`src/rtl/mem_arb_pkg.sv`:
```
// mem_arb_pkg -- shared types and default widths for the memory arbiter.
//   state_t : arbiter FSM states (IDLE / REQ / RESP)
//   owner_t : which requester owns the transaction in flight
package mem_arb_pkg;

   localparam int DEF_ADDR_W       = 32;
   localparam int DEF_DATA_W       = 32;
   localparam int DEF_STARVE_LIMIT = 4;

   typedef enum logic [1:0] {
      IDLE = 2'd0,
      REQ  = 2'd1,
      RESP = 2'd2
   } state_t;

   typedef enum logic {
      OWN_IF = 1'b0,
      OWN_D  = 1'b1
   } owner_t;

endpackage

```
`src/rtl/mem_arb_grant.sv`:
```
// mem_arb_grant -- combinational winner selection between fetch and data.
// Ports:
//   if_valid, d_valid : request valids from the two requesters
//   starved           : fetch has lost too often; fetch wins if it is waiting
//   grant             : some requester wins this cycle
//   winner            : which requester wins (meaningful only when grant=1)
import mem_arb_pkg::*;

module mem_arb_grant (
   input  logic   if_valid,
   input  logic   d_valid,
   input  logic   starved,
   output logic   grant,
   output owner_t winner
);

   always_comb begin
      grant  = 1'b0;
      winner = OWN_IF;
      if (if_valid && (starved || !d_valid)) begin
         grant  = 1'b1;
         winner = OWN_IF;
      end else if (d_valid) begin
         grant  = 1'b1;
         winner = OWN_D;
      end
   end

endmodule

```
`src/rtl/mem_arbiter.sv`:
```
// mem_arbiter -- shares one single-ported memory between an instruction
// fetch requester and a data requester, one transaction outstanding at a time.
// Ports:
//   clk, reset                    : clock, synchronous active-high reset
//   if_req_valid/ready, if_addr   : fetch request (read only)
//   if_resp_valid, if_rdata       : fetch response (one-cycle pulse, data held)
//   d_req_valid/ready, d_we, d_addr, d_wdata, d_wstrb : data request
//   d_resp_valid, d_rdata         : data response (one-cycle pulse, data held)
//   mem_req/gnt, mem_we, mem_addr, mem_wdata, mem_wstrb : memory request side
//   mem_rvalid, mem_rdata         : memory completion (reads and writes)
// Build option: MEM_ARB_STARVE_GUARD_EN enables the fetch starvation guard;
// without it data has strict priority.
//
// FSM states:
//   state | meaning
//   IDLE  | arbitrate; winner's ready is high, accept on valid
//   REQ   | mem_req high with captured fields, wait for mem_gnt
//   RESP  | wait for mem_rvalid, then pulse owner's resp_valid
import mem_arb_pkg::*;

module mem_arbiter #(
   parameter int ADDR_W       = DEF_ADDR_W,
   parameter int DATA_W       = DEF_DATA_W,
   parameter int STARVE_LIMIT = DEF_STARVE_LIMIT
) (
   input  logic                clk,
   input  logic                reset,
   input  logic                if_req_valid,
   output logic                if_req_ready,
   input  logic [ADDR_W-1:0]   if_addr,
   output logic                if_resp_valid,
   output logic [DATA_W-1:0]   if_rdata,
   input  logic                d_req_valid,
   output logic                d_req_ready,
   input  logic                d_we,
   input  logic [ADDR_W-1:0]   d_addr,
   input  logic [DATA_W-1:0]   d_wdata,
   input  logic [DATA_W/8-1:0] d_wstrb,
   output logic                d_resp_valid,
   output logic [DATA_W-1:0]   d_rdata,
   output logic                mem_req,
   input  logic                mem_gnt,
   output logic                mem_we,
   output logic [ADDR_W-1:0]   mem_addr,
   output logic [DATA_W-1:0]   mem_wdata,
   output logic [DATA_W/8-1:0] mem_wstrb,
   input  logic                mem_rvalid,
   input  logic [DATA_W-1:0]   mem_rdata
);

   state_t state;
   owner_t owner;
   owner_t winner;
   logic   grant;
   logic   starved;

   mem_arb_grant u_grant (
      .if_valid (if_req_valid),
      .d_valid  (d_req_valid),
      .starved  (starved),
      .grant    (grant),
      .winner   (winner)
   );

   assign if_req_ready = (state == IDLE) && grant && (winner == OWN_IF);
   assign d_req_ready  = (state == IDLE) && grant && (winner == OWN_D);

`ifdef MEM_ARB_STARVE_GUARD_EN
   localparam int CNT_W = ($clog2(STARVE_LIMIT + 1) < 1) ? 1 : $clog2(STARVE_LIMIT + 1);
   localparam logic [CNT_W-1:0] LIMIT = CNT_W'(STARVE_LIMIT);

   logic [CNT_W-1:0] starve_cnt;

   assign starved = (starve_cnt >= LIMIT);

   // Counts data wins that happened while fetch was waiting; saturates.
   always_ff @(posedge clk) begin
      if (reset) begin
         starve_cnt <= '0;
      end else if (state == IDLE && grant) begin
         if (winner == OWN_IF) begin
            starve_cnt <= '0;
         end else if (if_req_valid && starve_cnt < LIMIT) begin
            starve_cnt <= starve_cnt + 1'b1;
         end
      end
   end
`else
   assign starved = 1'b0;
`endif

   always_ff @(posedge clk) begin
      if (reset) begin
         state         <= IDLE;
         owner         <= OWN_IF;
         mem_req       <= 1'b0;
         mem_we        <= 1'b0;
         mem_addr      <= '0;
         mem_wdata     <= '0;
         mem_wstrb     <= '0;
         if_resp_valid <= 1'b0;
         d_resp_valid  <= 1'b0;
         if_rdata      <= '0;
         d_rdata       <= '0;
      end else begin
         if_resp_valid <= 1'b0;
         d_resp_valid  <= 1'b0;
         case (state)
            IDLE: begin
               if (grant) begin
                  owner   <= winner;
                  mem_req <= 1'b1;
                  state   <= REQ;
                  if (winner == OWN_D) begin
                     mem_addr  <= d_addr;
                     mem_we    <= d_we;
                     mem_wdata <= d_wdata;
                     mem_wstrb <= d_wstrb;
                  end else begin
                     mem_addr  <= if_addr;
                     mem_we    <= 1'b0;
                     mem_wdata <= '0;
                     mem_wstrb <= '0;
                  end
               end
            end
            REQ: begin
               if (mem_gnt) begin
                  mem_req <= 1'b0;
                  state   <= RESP;
               end
            end
            RESP: begin
               if (mem_rvalid) begin
                  state <= IDLE;
                  if (owner == OWN_D) begin
                     d_resp_valid <= 1'b1;
                     d_rdata      <= mem_rdata;
                  end else begin
                     if_resp_valid <= 1'b1;
                     if_rdata      <= mem_rdata;
                  end
               end
            end
            default: state <= IDLE;
         endcase
      end
   end

endmodule

```
`config.mk`:
```
export PLATFORM = ihp-sg13g2
export DESIGN_NAME = mem_arbiter
export DESIGN_NICKNAME = d
export VERILOG_FILES = /design/src/rtl/mem_arb_pkg.sv /design/src/rtl/mem_arb_grant.sv /design/src/rtl/mem_arbiter.sv
export SDC_FILE = /design/constraint.sdc
export NUM_CORES = 1
export LEC_CHECK = 0
export BUFFER_PORTS_ARGS = -buffer_cell sg13g2_buf_2
export CAP_MARGIN = 10
export CORE_MARGIN = 20
export CORE_UTILIZATION = 44
export DETAILED_ROUTE_END_ITERATION = 12
export PLACE_DENSITY = 0.88
export SKIP_LAST_GASP = 1
export SLEW_MARGIN = 5
export SYNTH_ARGS = -nofsm -noshare
export SYNTH_HDL_FRONTEND = slang
export SYNTH_SLANG_ARGS = --single-unit
```
`constraint.sdc`:
```
create_clock -name clk -period 1.1 [get_ports clk]
set_clock_uncertainty 0.2 [all_clocks]
set_input_delay 0.11 -clock clk [delete_from_list [all_inputs] [get_ports clk]]
set_output_delay 0.11 -clock clk [all_outputs]
set_load 0.05 [all_outputs]
```
==> results of run 1 <==
what timing repair did:
action	CTS	global route
setup endpoints to repair	116	142
hold buffers	139	1
pin swaps	42	19
setup buffers	14	11
gates resized for setup	71	53
endpoints found under the hold margin	137	10
final cells by class:
cell class	instances	area [um^2]
Sequential cell	139	6810
Inverter	4	21.8
Clock buffer	49	1500
Fill cell	683	3780
Clock inverter	11	59.9
Timing Repair Buffer	531	6740
Multi-Input combinational cell	387	3360
Tie cell	139	1010
metrics by stage:
stage | util | setup TNS (ns) | worst slack (ns)
floorplan | - | -2.84 | -0.0923
global placement | 0.627 | -2.06 | -0.0464
detailed placement | 0.628 | -5.74 | -0.163
CTS | 0.822 | -13.38 | -0.276
global route | 0.838 | -34.59 | -0.345
finish | 0.838 | -26.86 | -0.297
layer usage:
metal,global-route usage,vias up,wire [um],share of wire
Metal5,0,-,28,0.00066
Metal4,0.0294,6,5490,0.13
Metal3,0.161,642,13800,0.32
Metal2,0.399,3516,23200,0.55
Metal1,-,3278,-,-
path summary, 6_finish.rpt:
path	startpoint	slack [ns]	to
max reg2reg	state[0]$_SDFFE_PP0P_	-0.28	mem_wdata[0]$_SDFFE_PP0P_
max	state[0]$_SDFFE_PP0P_	-0.30	if_req_ready
min	reset	0.04	mem_addr[1]$_SDFFE_PP0P_
min reg2reg	mem_addr[27]$_SDFFE_PP0P_	0.09	mem_addr[27]$_SDFFE_PP0P_
critical path, stage by stage, from the launching register on:
cell and delay, ns:
dfrbpq_2 0.18, or2_1 0.12, buf_2 0.09, buf_2 0.08, nor3_2 0.12, buf_8 0.13
flip-flops by register name, indices dropped and copies added, names as in the netlist:
signal and flops:
d_resp_valid 1, mem_wstrb 4, d_rdata 32, mem_addr 32, if_rdata 32, mem_we 1, mem_req 1, state 2
owner 1, mem_wdata 32, if_resp_valid 1
Yosys cell counts (all sizes together):
| master | count |
|---|---|
| a21oi | 67 |
| a221oi | 1 |
| a22oi | 70 |
| buf | 45 |
| dfrbpq | 139 |
| inv | 4 |
| nand2 | 193 |
| nand2b | 2 |
| nand3b | 1 |
| nor2 | 46 |
| nor2b | 1 |
| nor3 | 2 |
| nor4 | 1 |
| or2 | 3 |
| tiehi | 1 |
power groups by stage:
stage | Clock (uW) | Sequential, uW | Combinational, uW
floorplan | 0 | 7600 | 352
global placement | 0 | 7260 | 1210
detailed placement | 0 | 7270 | 1240
CTS | 6190 | 7220 | 1700
global route | 6540 | 7240 | 2000
finish | 6290 | 7230 | 1910
kinds of logic after synthesis:
kind of cell,count (synthesis),share of synthesized area
other,1,0.000691
buffers and inverters,49,0.0417
AND/OR/NAND/NOR,249,0.177
flip-flops,139,0.649
AO/OA/AOI/OAI,138,0.132
==> flow_summary_export.csv, run 1 <==
group,metric,value,unit
run_status,outcome,"complete, but fails checks",
run_status,violations,"max-fanout violations, negative setup slack",
place,hpwl,23100,um
floorplan,fp-row-count,40,
cts,clock_sinks,139,
logic_synthesis,netlist_area,10500,um^2
floorplan,die_area,37800,um^2
floorplan,num_tap_cells,0,
run,drv_cap,0,
pwr,ir_worst_vdd,0.0230,V
timing,worst_slack,-0.297,ns
pwr,p_comb_frac,0.124,
cts,cts_tree,"built",
place,place_area,14600,um^2
floorplan,fp.dieH,194,um
logic_synthesis,ys.warnings.count,1,
final_layout,diodes,0,
critical_path,worstSetupEndpointType,"primary output",
pwr,total_power,15400,uW
global_route,groute.usage.overall,0.139,
global_route,grt-ovfl-total,0,
worst_hold_path,hold_path_class,"in -> reg",
final_layout,layout-drive-gt1-share,0.344,
cts,path_clk_slew,0.03,ns
floorplan,start_util,0.451,
pwr,seqPwrFrac,0.469,
pwr,p_int,12400,uW
cts,numCtsBuffers,49,
global_route,grt_pass1_vias,7048,
timing,worst_pin_slew,0.204,ns
logic_synthesis,ys_seq_elements,139,
routing,first_iter_violations,635,
global_route,antenna_found_initial,0,
logic_synthesis,synthTopCellsByArea,"dfrbpq_1 (65%), nand2_1 (13%), a22oi_1 (7.2%)",
timing,hold-worst-slack,0.0396,ns
cts,h-tree-depth,5,
floorplan,ioPinCount,277,
final_layout,design_area,19500,um^2
timing,finalSetupViolations,139,
routing,totalWireLength,42500,um
logic_synthesis,synth_cell_type_count,20,
routing,vias,7442,
routing,remaining_drc_errors,0,
final_layout,instances_no_fill,1260,
timing,post-route-min-period,1.40,ns
routing,first_pass_iters,4,
logic_synthesis,postSynthCellCount,576,
logic_synthesis,syn_avg_cell_area,18.2,um^2
final_layout,num-nets-final,1390,
routing,ant_nets,0,
pwr,power_switching,3080,uW
global_route,grt_pass1_wl,58300,um
worst_hold_path,hold_depth,5,
final_layout,layout_common_cells,"buf_2 (289), nand2_1 (183), tiehi (139), dlygate4sd3_1 (139), dfrbpq_1 (137)",
cts,clock_latency,0.36,ns
pwr,pwr-share-clk,0.408,
critical_path,path_class,"reg -> out",
global_route,grt_max_degree,17,
pwr,swShare,0.199,
cts,clockBufferDepth,3,
cts,root_buffer,"buf_8",
critical_path,cp_data_required_time,0.79,ns
timing,slew_violations,0,
timing,drv_fanout,1,
place,port_buffers,276,
timing,fmax,0.716,GHz
pwr,total_leakage_power,0.478,uW
routing,viasPerCell,5.91,
floorplan,die_w,194,um
place,gp_congestion,0.610,
logic_synthesis,synth_top_area_frac,0.649,
logic_synthesis,ys_seq_area_frac,0.649,
timing,slew_headroom,0.918,
logic_synthesis,yosysTopAreaCell,"dfrbpq_1",
pwr,power.density,791,nW/um^2
critical_path,arrival,1.09,ns
routing,wl_per_cell,33.7,um
critical_path,reg2regPathDepth,9,
final_layout,area_growth,85.9,%
final_layout,mostFrequentLayoutCell,"buf_2",
floorplan,core_region_area,23300,um^2
timing,rsz0062_at_grt,"yes",
critical_path,crit_fanout,3,
place,placed_cells,1040,
timing,fin_crit_sh,1.27,
critical_path,start_kind,"flip-flop",
timing,hold_violations,0,
Power figures use the tool's default switching activity.
==> inputs of run 2 (changes only) <==
CELL_PAD_IN_SITES_DETAIL_PLACEMENT = 1   (was not set)
CELL_PAD_IN_SITES_GLOBAL_PLACEMENT = 2   (was not set)
CORE_UTILIZATION = 27   (was 44)
PLACE_DENSITY = 0.86   (was 0.88)
==> run 2 against run 1 <==
The run ends with negative hold slack, max-fanout violations, negative setup slack unresolved. Critical path type unchanged. Global-route usage down 5.1 points. Combinational power down 8%. Maximum frequency up 5.0%. Via count down 13%. Clock power about the same. Core utilization down 33 points. Cell count down 0.95%. Largest power group unchanged. Final area down 1.6%. Sequential share of layout area up 0.55 points.
==> flow_summary_export.csv, run 2 (synthesis results as in run 1) <==
group,metric,value,unit
cts,path_clk_slew,0.03,ns
floorplan,die_w,237,um
routing,wl_metal3,14100,um
timing,worst_pin_slew,0.206,ns
floorplan,ioPinCount,277,
routing,wl_per_cell,30.6,um
pwr,power.density,794,nW/um^2
cts,clock_latency,0.37,ns
timing,post-route-min-period,1.33,ns
final_layout,layout-drive-gt1-share,0.327,
pwr,ir_worst_vdd,0.0214,V
timing,fmax,0.751,GHz
critical_path,crit_fanout,4,
final_layout,fillers,2552,
critical_path,worstSetupEndpointType,"primary output",
pwr,p_comb_frac,0.115,
final_layout,num-nets-final,1378,
final_layout,diodes,0,
routing,ant_nets,0,
routing,vias,6454,
run_status,outcome,"complete, but fails checks",
place,placed_cells,1037,
final_layout,layout_common_cells,"buf_2 (282), nand2_1 (188), tiehi (139)",
timing,slew_headroom,0.918,
run_status,violations,"negative hold slack, max-fanout violations, negative setup slack",
pwr,seqPwrFrac,0.473,
place,port_buffers,276,
routing,viasPerCell,5.17,
global_route,grt_max_degree,17,
place,hpwl,26100,um
cts,hold_buffers,138,
pwr,power_switching,2970,uW
global_route,grt_pass1_vias,7057,
timing,rsz0062_at_grt,"yes",
critical_path,cp_data_required_time,0.79,ns
floorplan,fp-row-count,51,
critical_path,path_class,"reg -> out",
floorplan,core_region_area,37900,um^2
place,gp_congestion,0.586,
timing,finalSetupTns,-17.83,ns
timing,hold-worst-slack,-0.0475,ns
final_layout,mostFrequentLayoutCell,"buf_2",
global_route,grt-ovfl-total,0,
floorplan,num_tap_cells,0,
cts,cts_tree,"built",
cts,clockBufferDepth,3,
critical_path,max_stage_delay,0.18,ns
timing,fin_crit_sh,1.21,
cts,clock_sinks,139,
timing,drv_fanout,1,
routing,metal4WireLength,1400,um
critical_path,r2r_slack,-0.21,ns
critical_path,arrival,1.02,ns
pwr,pwr-share-clk,0.412,
final_layout,area_growth,83.0,%
timing,worst_slack,-0.231,ns
pwr,p_int,12300,uW
cts,numCtsBuffers,49,
routing,metal2Wirelength,22700,um
cts,h-tree-depth,5,
timing,slew_violations,0,
critical_path,start_kind,"flip-flop",
timing,hold_violations,1,
routing,routed.top_layer,"Metal4",
global_route,grt_pass1_wl,55100,um
cts,root_buffer,"buf_8",
critical_path,cp_common_cell,"buf_16",
floorplan,fp.dieH,237,um
global_route,groute.usage.overall,0.0887,
routing,totalWireLength,38200,um
routing,first_pass_iters,4,
routing,first_iter_violations,376,
critical_path,crit_chain,"or2_1, nor2_2, buf_8, buf_16, buf_16",
floorplan,start_util,0.277,
timing,finalSetupViolations,136,
final_layout,instances_no_fill,1248,
routing,remaining_drc_errors,0,
global_route,antenna_found_initial,0,
pwr,swShare,0.195,
pwr,total_leakage_power,1.22,uW
floorplan,die_area,56300,um^2
run,drv_cap,0,
critical_path,worst_path_max_delay_cell,"dfrbpq_2",
worst_hold_path,hold_path_class,"in -> reg",
==> run 2: cell types whose count changed in the layout (fill, tap and decap cells not counted), moves of 3 or more <==
cell,delta
a21oi_1,+3
a21oi_2,-3
buf_1,-3
buf_16,-3
buf_2,-7
buf_4,+5
buf_8,-3
nand2_1,+5
nand2_2,-5
nor2_1,+8
nor2_2,-8
==> run 2: timing repair <==
action / in CTS / in global routing
setup buffers: 11 / 5
pin swaps: 32 / 15
endpoints found under the setup margin: 132 / 151
gates resized for setup: 38 / 23
hold endpoints to repair: 138 / 1
==> run 2: routing by layer <==
metal	global-route usage	up-vias
Metal1	-	3253
Metal2	0.243	3053
Metal3	0.120	148
Metal4	0.00586	0
Metal5	0	-
==> run 2: stage by stage <==
step,setup WS [ns],utilization,power [uW],area [um^2]
2_1_floorplan,-0.0923,-,7950,11500
3_3_place_gp,-0.0516,0.391,8550,14800
3_5_place_dp,-0.0806,0.391,8570,14800
4_1_cts,-0.275,0.501,15200,19000
5_1_grt,-0.320,0.506,15700,19200
6_report,-0.231,0.506,15200,19200
==> run 2: path summary, 6_finish.rpt <==
check | from | to | cells past startpoint
max | state[1]$_SDFFE_PP0P_ | d_req_ready | 5
min | d_req_valid | mem_addr[21]$_SDFFE_PP0P_ | 5
max reg2reg | state[1]$_SDFFE_PP0P_ | mem_addr[11]$_SDFFE_PP0P_ | 8
min reg2reg | mem_addr[14]$_SDFFE_PP0P_ | mem_addr[14]$_SDFFE_PP0P_ | 2
==> run 2: power groups by stage <==
| stage | combinational [uW] | sequential (uW) | clock (uW) |
|---|---|---|---|
| after floorplan | 352 | 7600 | 0 |
| after global placement | 1290 | 7260 | 0 |
| after detailed placement | 1300 | 7270 | 0 |
| after CTS | 1680 | 7210 | 6350 |
| after global routing | 1870 | 7230 | 6630 |
| final | 1760 | 7210 | 6280 |
==> run 2: final cells by class <==
class	instances	area, um^2	share of cell area
sequential	139	6810	0.355
timing repair buffer	519	6500	0.339
multi-input combinational	387	3290	0.172
clock buffer	49	1500	0.0783
tie	139	1010	0.0525
clock inverter	11	59.9	0.00312
inverter	4	21.8	0.00113
==> run 2: worst max-delay path: cells and delay by family (launching register included) <==
| kind | cells | cell delay, ns |
|---|---|---|
| AND/OR/NAND/NOR | 2 | 0.24 |
| buffers and inverters | 3 | 0.24 |
| flip-flops | 1 | 0.18 |
==> inputs of run 3 (changes only) <==
CORE_UTILIZATION = 33   (was 27)
PLACE_DENSITY = 0.95   (was 0.86)
clock period = 1.6 ns   (was 1.1 ns; I/O delays follow)
==> run 3 against run 2 <==
The flow finishes with violations (max-fanout violations). Worst hold slack gained 0.088 ns. Combinational power shrank 38%. Die area shrank 15%. Largest cell class unchanged. Worst setup slack gained 0.29 ns. Non-clock buffer count shrank 28.
==> flow_summary_export.csv, run 3 (synthesis results as in run 1) <==
group,metric,value,unit
run_status,outcome,"complete, but fails checks",
run_status,violations,"max-fanout violations",
routing,totalWireLength,37700,um
floorplan,num_tap_cells,0,
critical_path,r2r_slack,0.06,ns
routing,remaining_drc_errors,0,
final_layout,layout-drive-gt1-share,0.282,
cts,clockBufferDepth,3,
run,drv_cap,0,
timing,finalSetupViolations,0,
routing,metal4WireLength,1220,um
place,placed_cells,1017,
cts,clock_sinks,139,
floorplan,core_region_area,31000,um^2
pwr,total_leakage_power,0.825,uW
critical_path,worst_path_max_delay_cell,"dlygate4sd3_1",
cts,cts_tree,"built",
floorplan,die_area,47700,um^2
global_route,antenna_found_initial,0,
timing,fin_crit_sh,0.966,
global_route,grt_max_degree,17,
final_layout,mostFrequentLayoutCell,"buf_2",
final_layout,layout_common_cells,"buf_2 (284), nand2_1 (193), dlygate4sd3_1 (140)",
pwr,ir_worst_vdd,0.0106,V
routing,ant_nets,0,
routing,vias,6395,
floorplan,start_util,0.339,
place,place_area,14200,um^2
critical_path,r2r_start,"state[1]$_SDFFE_PP0P_",
global_route,grt_pass1_vias,6903,
routing,first_iter_violations,302,
timing,worst_pin_slew,0.360,ns
place,hpwl,24600,um
cts,clock_latency,0.37,ns
routing,wl_metal3,15200,um
cts,h-tree-depth,5,
floorplan,die_w,218,um
global_route,grt-ovfl-total,0,
place,gp_congestion,0.600,
floorplan,ioPinCount,277,
timing,slew_headroom,0.856,
timing,finalSetupTns,0,ns
final_layout,num-nets-final,1350,
critical_path,cp-endpoint,"mem_addr[6]$_SDFFE_PP0P_",
routing,wl_per_cell,30.9,um
critical_path,cp_data_required_time,1.64,ns
floorplan,fp-row-count,46,
timing,rsz0062_at_grt,"yes",
cts,numCtsBuffers,49,
routing,first_pass_iters,4,
routing,viasPerCell,5.24,
critical_path,timing.rr.end,"mem_addr[6]$_SDFFE_PP0P_",
routing,metal2Wirelength,21200,um
critical_path,reg2regPathDepth,6,
final_layout,fillers,2039,
final_layout,utilization,0.584,
worst_hold_path,hold_depth,5,
global_route,groute.usage.overall,0.104,
cts,root_buffer,"buf_8",
pwr,power.density,571,nW/um^2
final_layout,diodes,0,
timing,hold_violations,0,
final_layout,instances_no_fill,1220,
critical_path,path_class,"reg -> reg",
critical_path,worstSetupEndpointType,"flip-flop",
global_route,grt_pass1_wl,55300,um
final_layout,area_growth,72.2,%
final_layout,design_area,18100,um^2
floorplan,fp.dieH,218,um
critical_path,arrival,1.59,ns
timing,fmax,0.647,GHz
critical_path,cp-startpoint,"state[1]$_SDFFE_PP0P_",
critical_path,crit_chain,"or2_1, nor3_2, buf_1, a22oi_1, dlygate4sd3_1, nand2_1",
timing,slew_violations,0,
place,port_buffers,276,
timing,post-route-min-period,1.54,ns
worst_hold_path,hold_path_class,"in -> reg",
critical_path,crit_fanout,5,
timing,drv_fanout,1,
critical_path,start_kind,"flip-flop",
cts,path_clk_slew,0.03,ns
critical_path,max_stage_delay,0.40,ns
[run 3: worst max-delay path, delay by kind of cell, from the launching register on]
family,cells,cell delay (ns)
simple gates,3,0.35
compound gates,1,0.10
buf+inv,2,0.57
flops,1,0.20
[run 3: per-layer routing]
layer | GRT usage | share of wire | up-vias
Metal1 | - | - | 3197
Metal2 | 0.281 | 0.56 | 3061
Metal3 | 0.147 | 0.40 | 135
Metal4 | 0.00369 | 0.032 | 2
Metal5 | 0 | 0.00024 | -
[run 3: what timing repair did]
| item | CTS | global route |
|---|---|---|
| gates resized for setup | 0 | 3 |
| hold buffers | 140 | 0 |
| setup buffers | 0 | 3 |
| hold endpoints to repair | 137 | 0 |
| endpoints found under the setup margin | 0 | 8 |
[run 3: final cells by class]
cell class              count  area (um^2)  area share
inverters                   4         21.8     0.00120
clock buffers              49         1500      0.0832
clock inverters            11         59.9     0.00331
flip-flops and latches    139         6810       0.377
repair buffers            491         5430       0.300
multi-input cells         387         3240       0.179
tie cells                 139         1010      0.0558
[run 3: worst min path at each step]
stage                                         start                    endpoint  slack (ns)
after global routing                    d_req_valid   mem_addr[17]$_SDFFE_PP0P_        0.06
final                                   d_req_valid          owner$_SDFFE_PP0P_        0.04
after floorplan                             mem_gnt        mem_req$_SDFFE_PP0P_        0.05
after global placement    mem_addr[27]$_SDFFE_PP0P_   mem_addr[27]$_SDFFE_PP0P_        0.07
after detailed placement  mem_addr[14]$_SDFFE_PP0P_   mem_addr[14]$_SDFFE_PP0P_        0.08
after CTS                               d_req_valid  mem_wdata[24]$_SDFFE_PP0P_        0.02
[run 3: report_power, final]
| part | internal (uW) | switching (uW) |
|---|---|---|
| Sequential | 4910 | 61.6 |
| Combinational | 458 | 639 |
| Clock | 2980 | 1280 |
| Total | 8340 | 1980 |
[run 3: metrics by stage]
stage | worst slack, ns | power, uW | hold slack (ns)
4_1_cts | 0.0295 | 10300 | 0.0223
3_5_place_dp | 0.193 | 5820 | 0.0787
2_1_floorplan | 0.375 | 5460 | 0.0465
3_3_place_gp | 0.254 | 5800 | 0.0747
6_report | 0.0551 | 10300 | 0.0400
5_1_grt | -0.0372 | 10600 | 0.0606
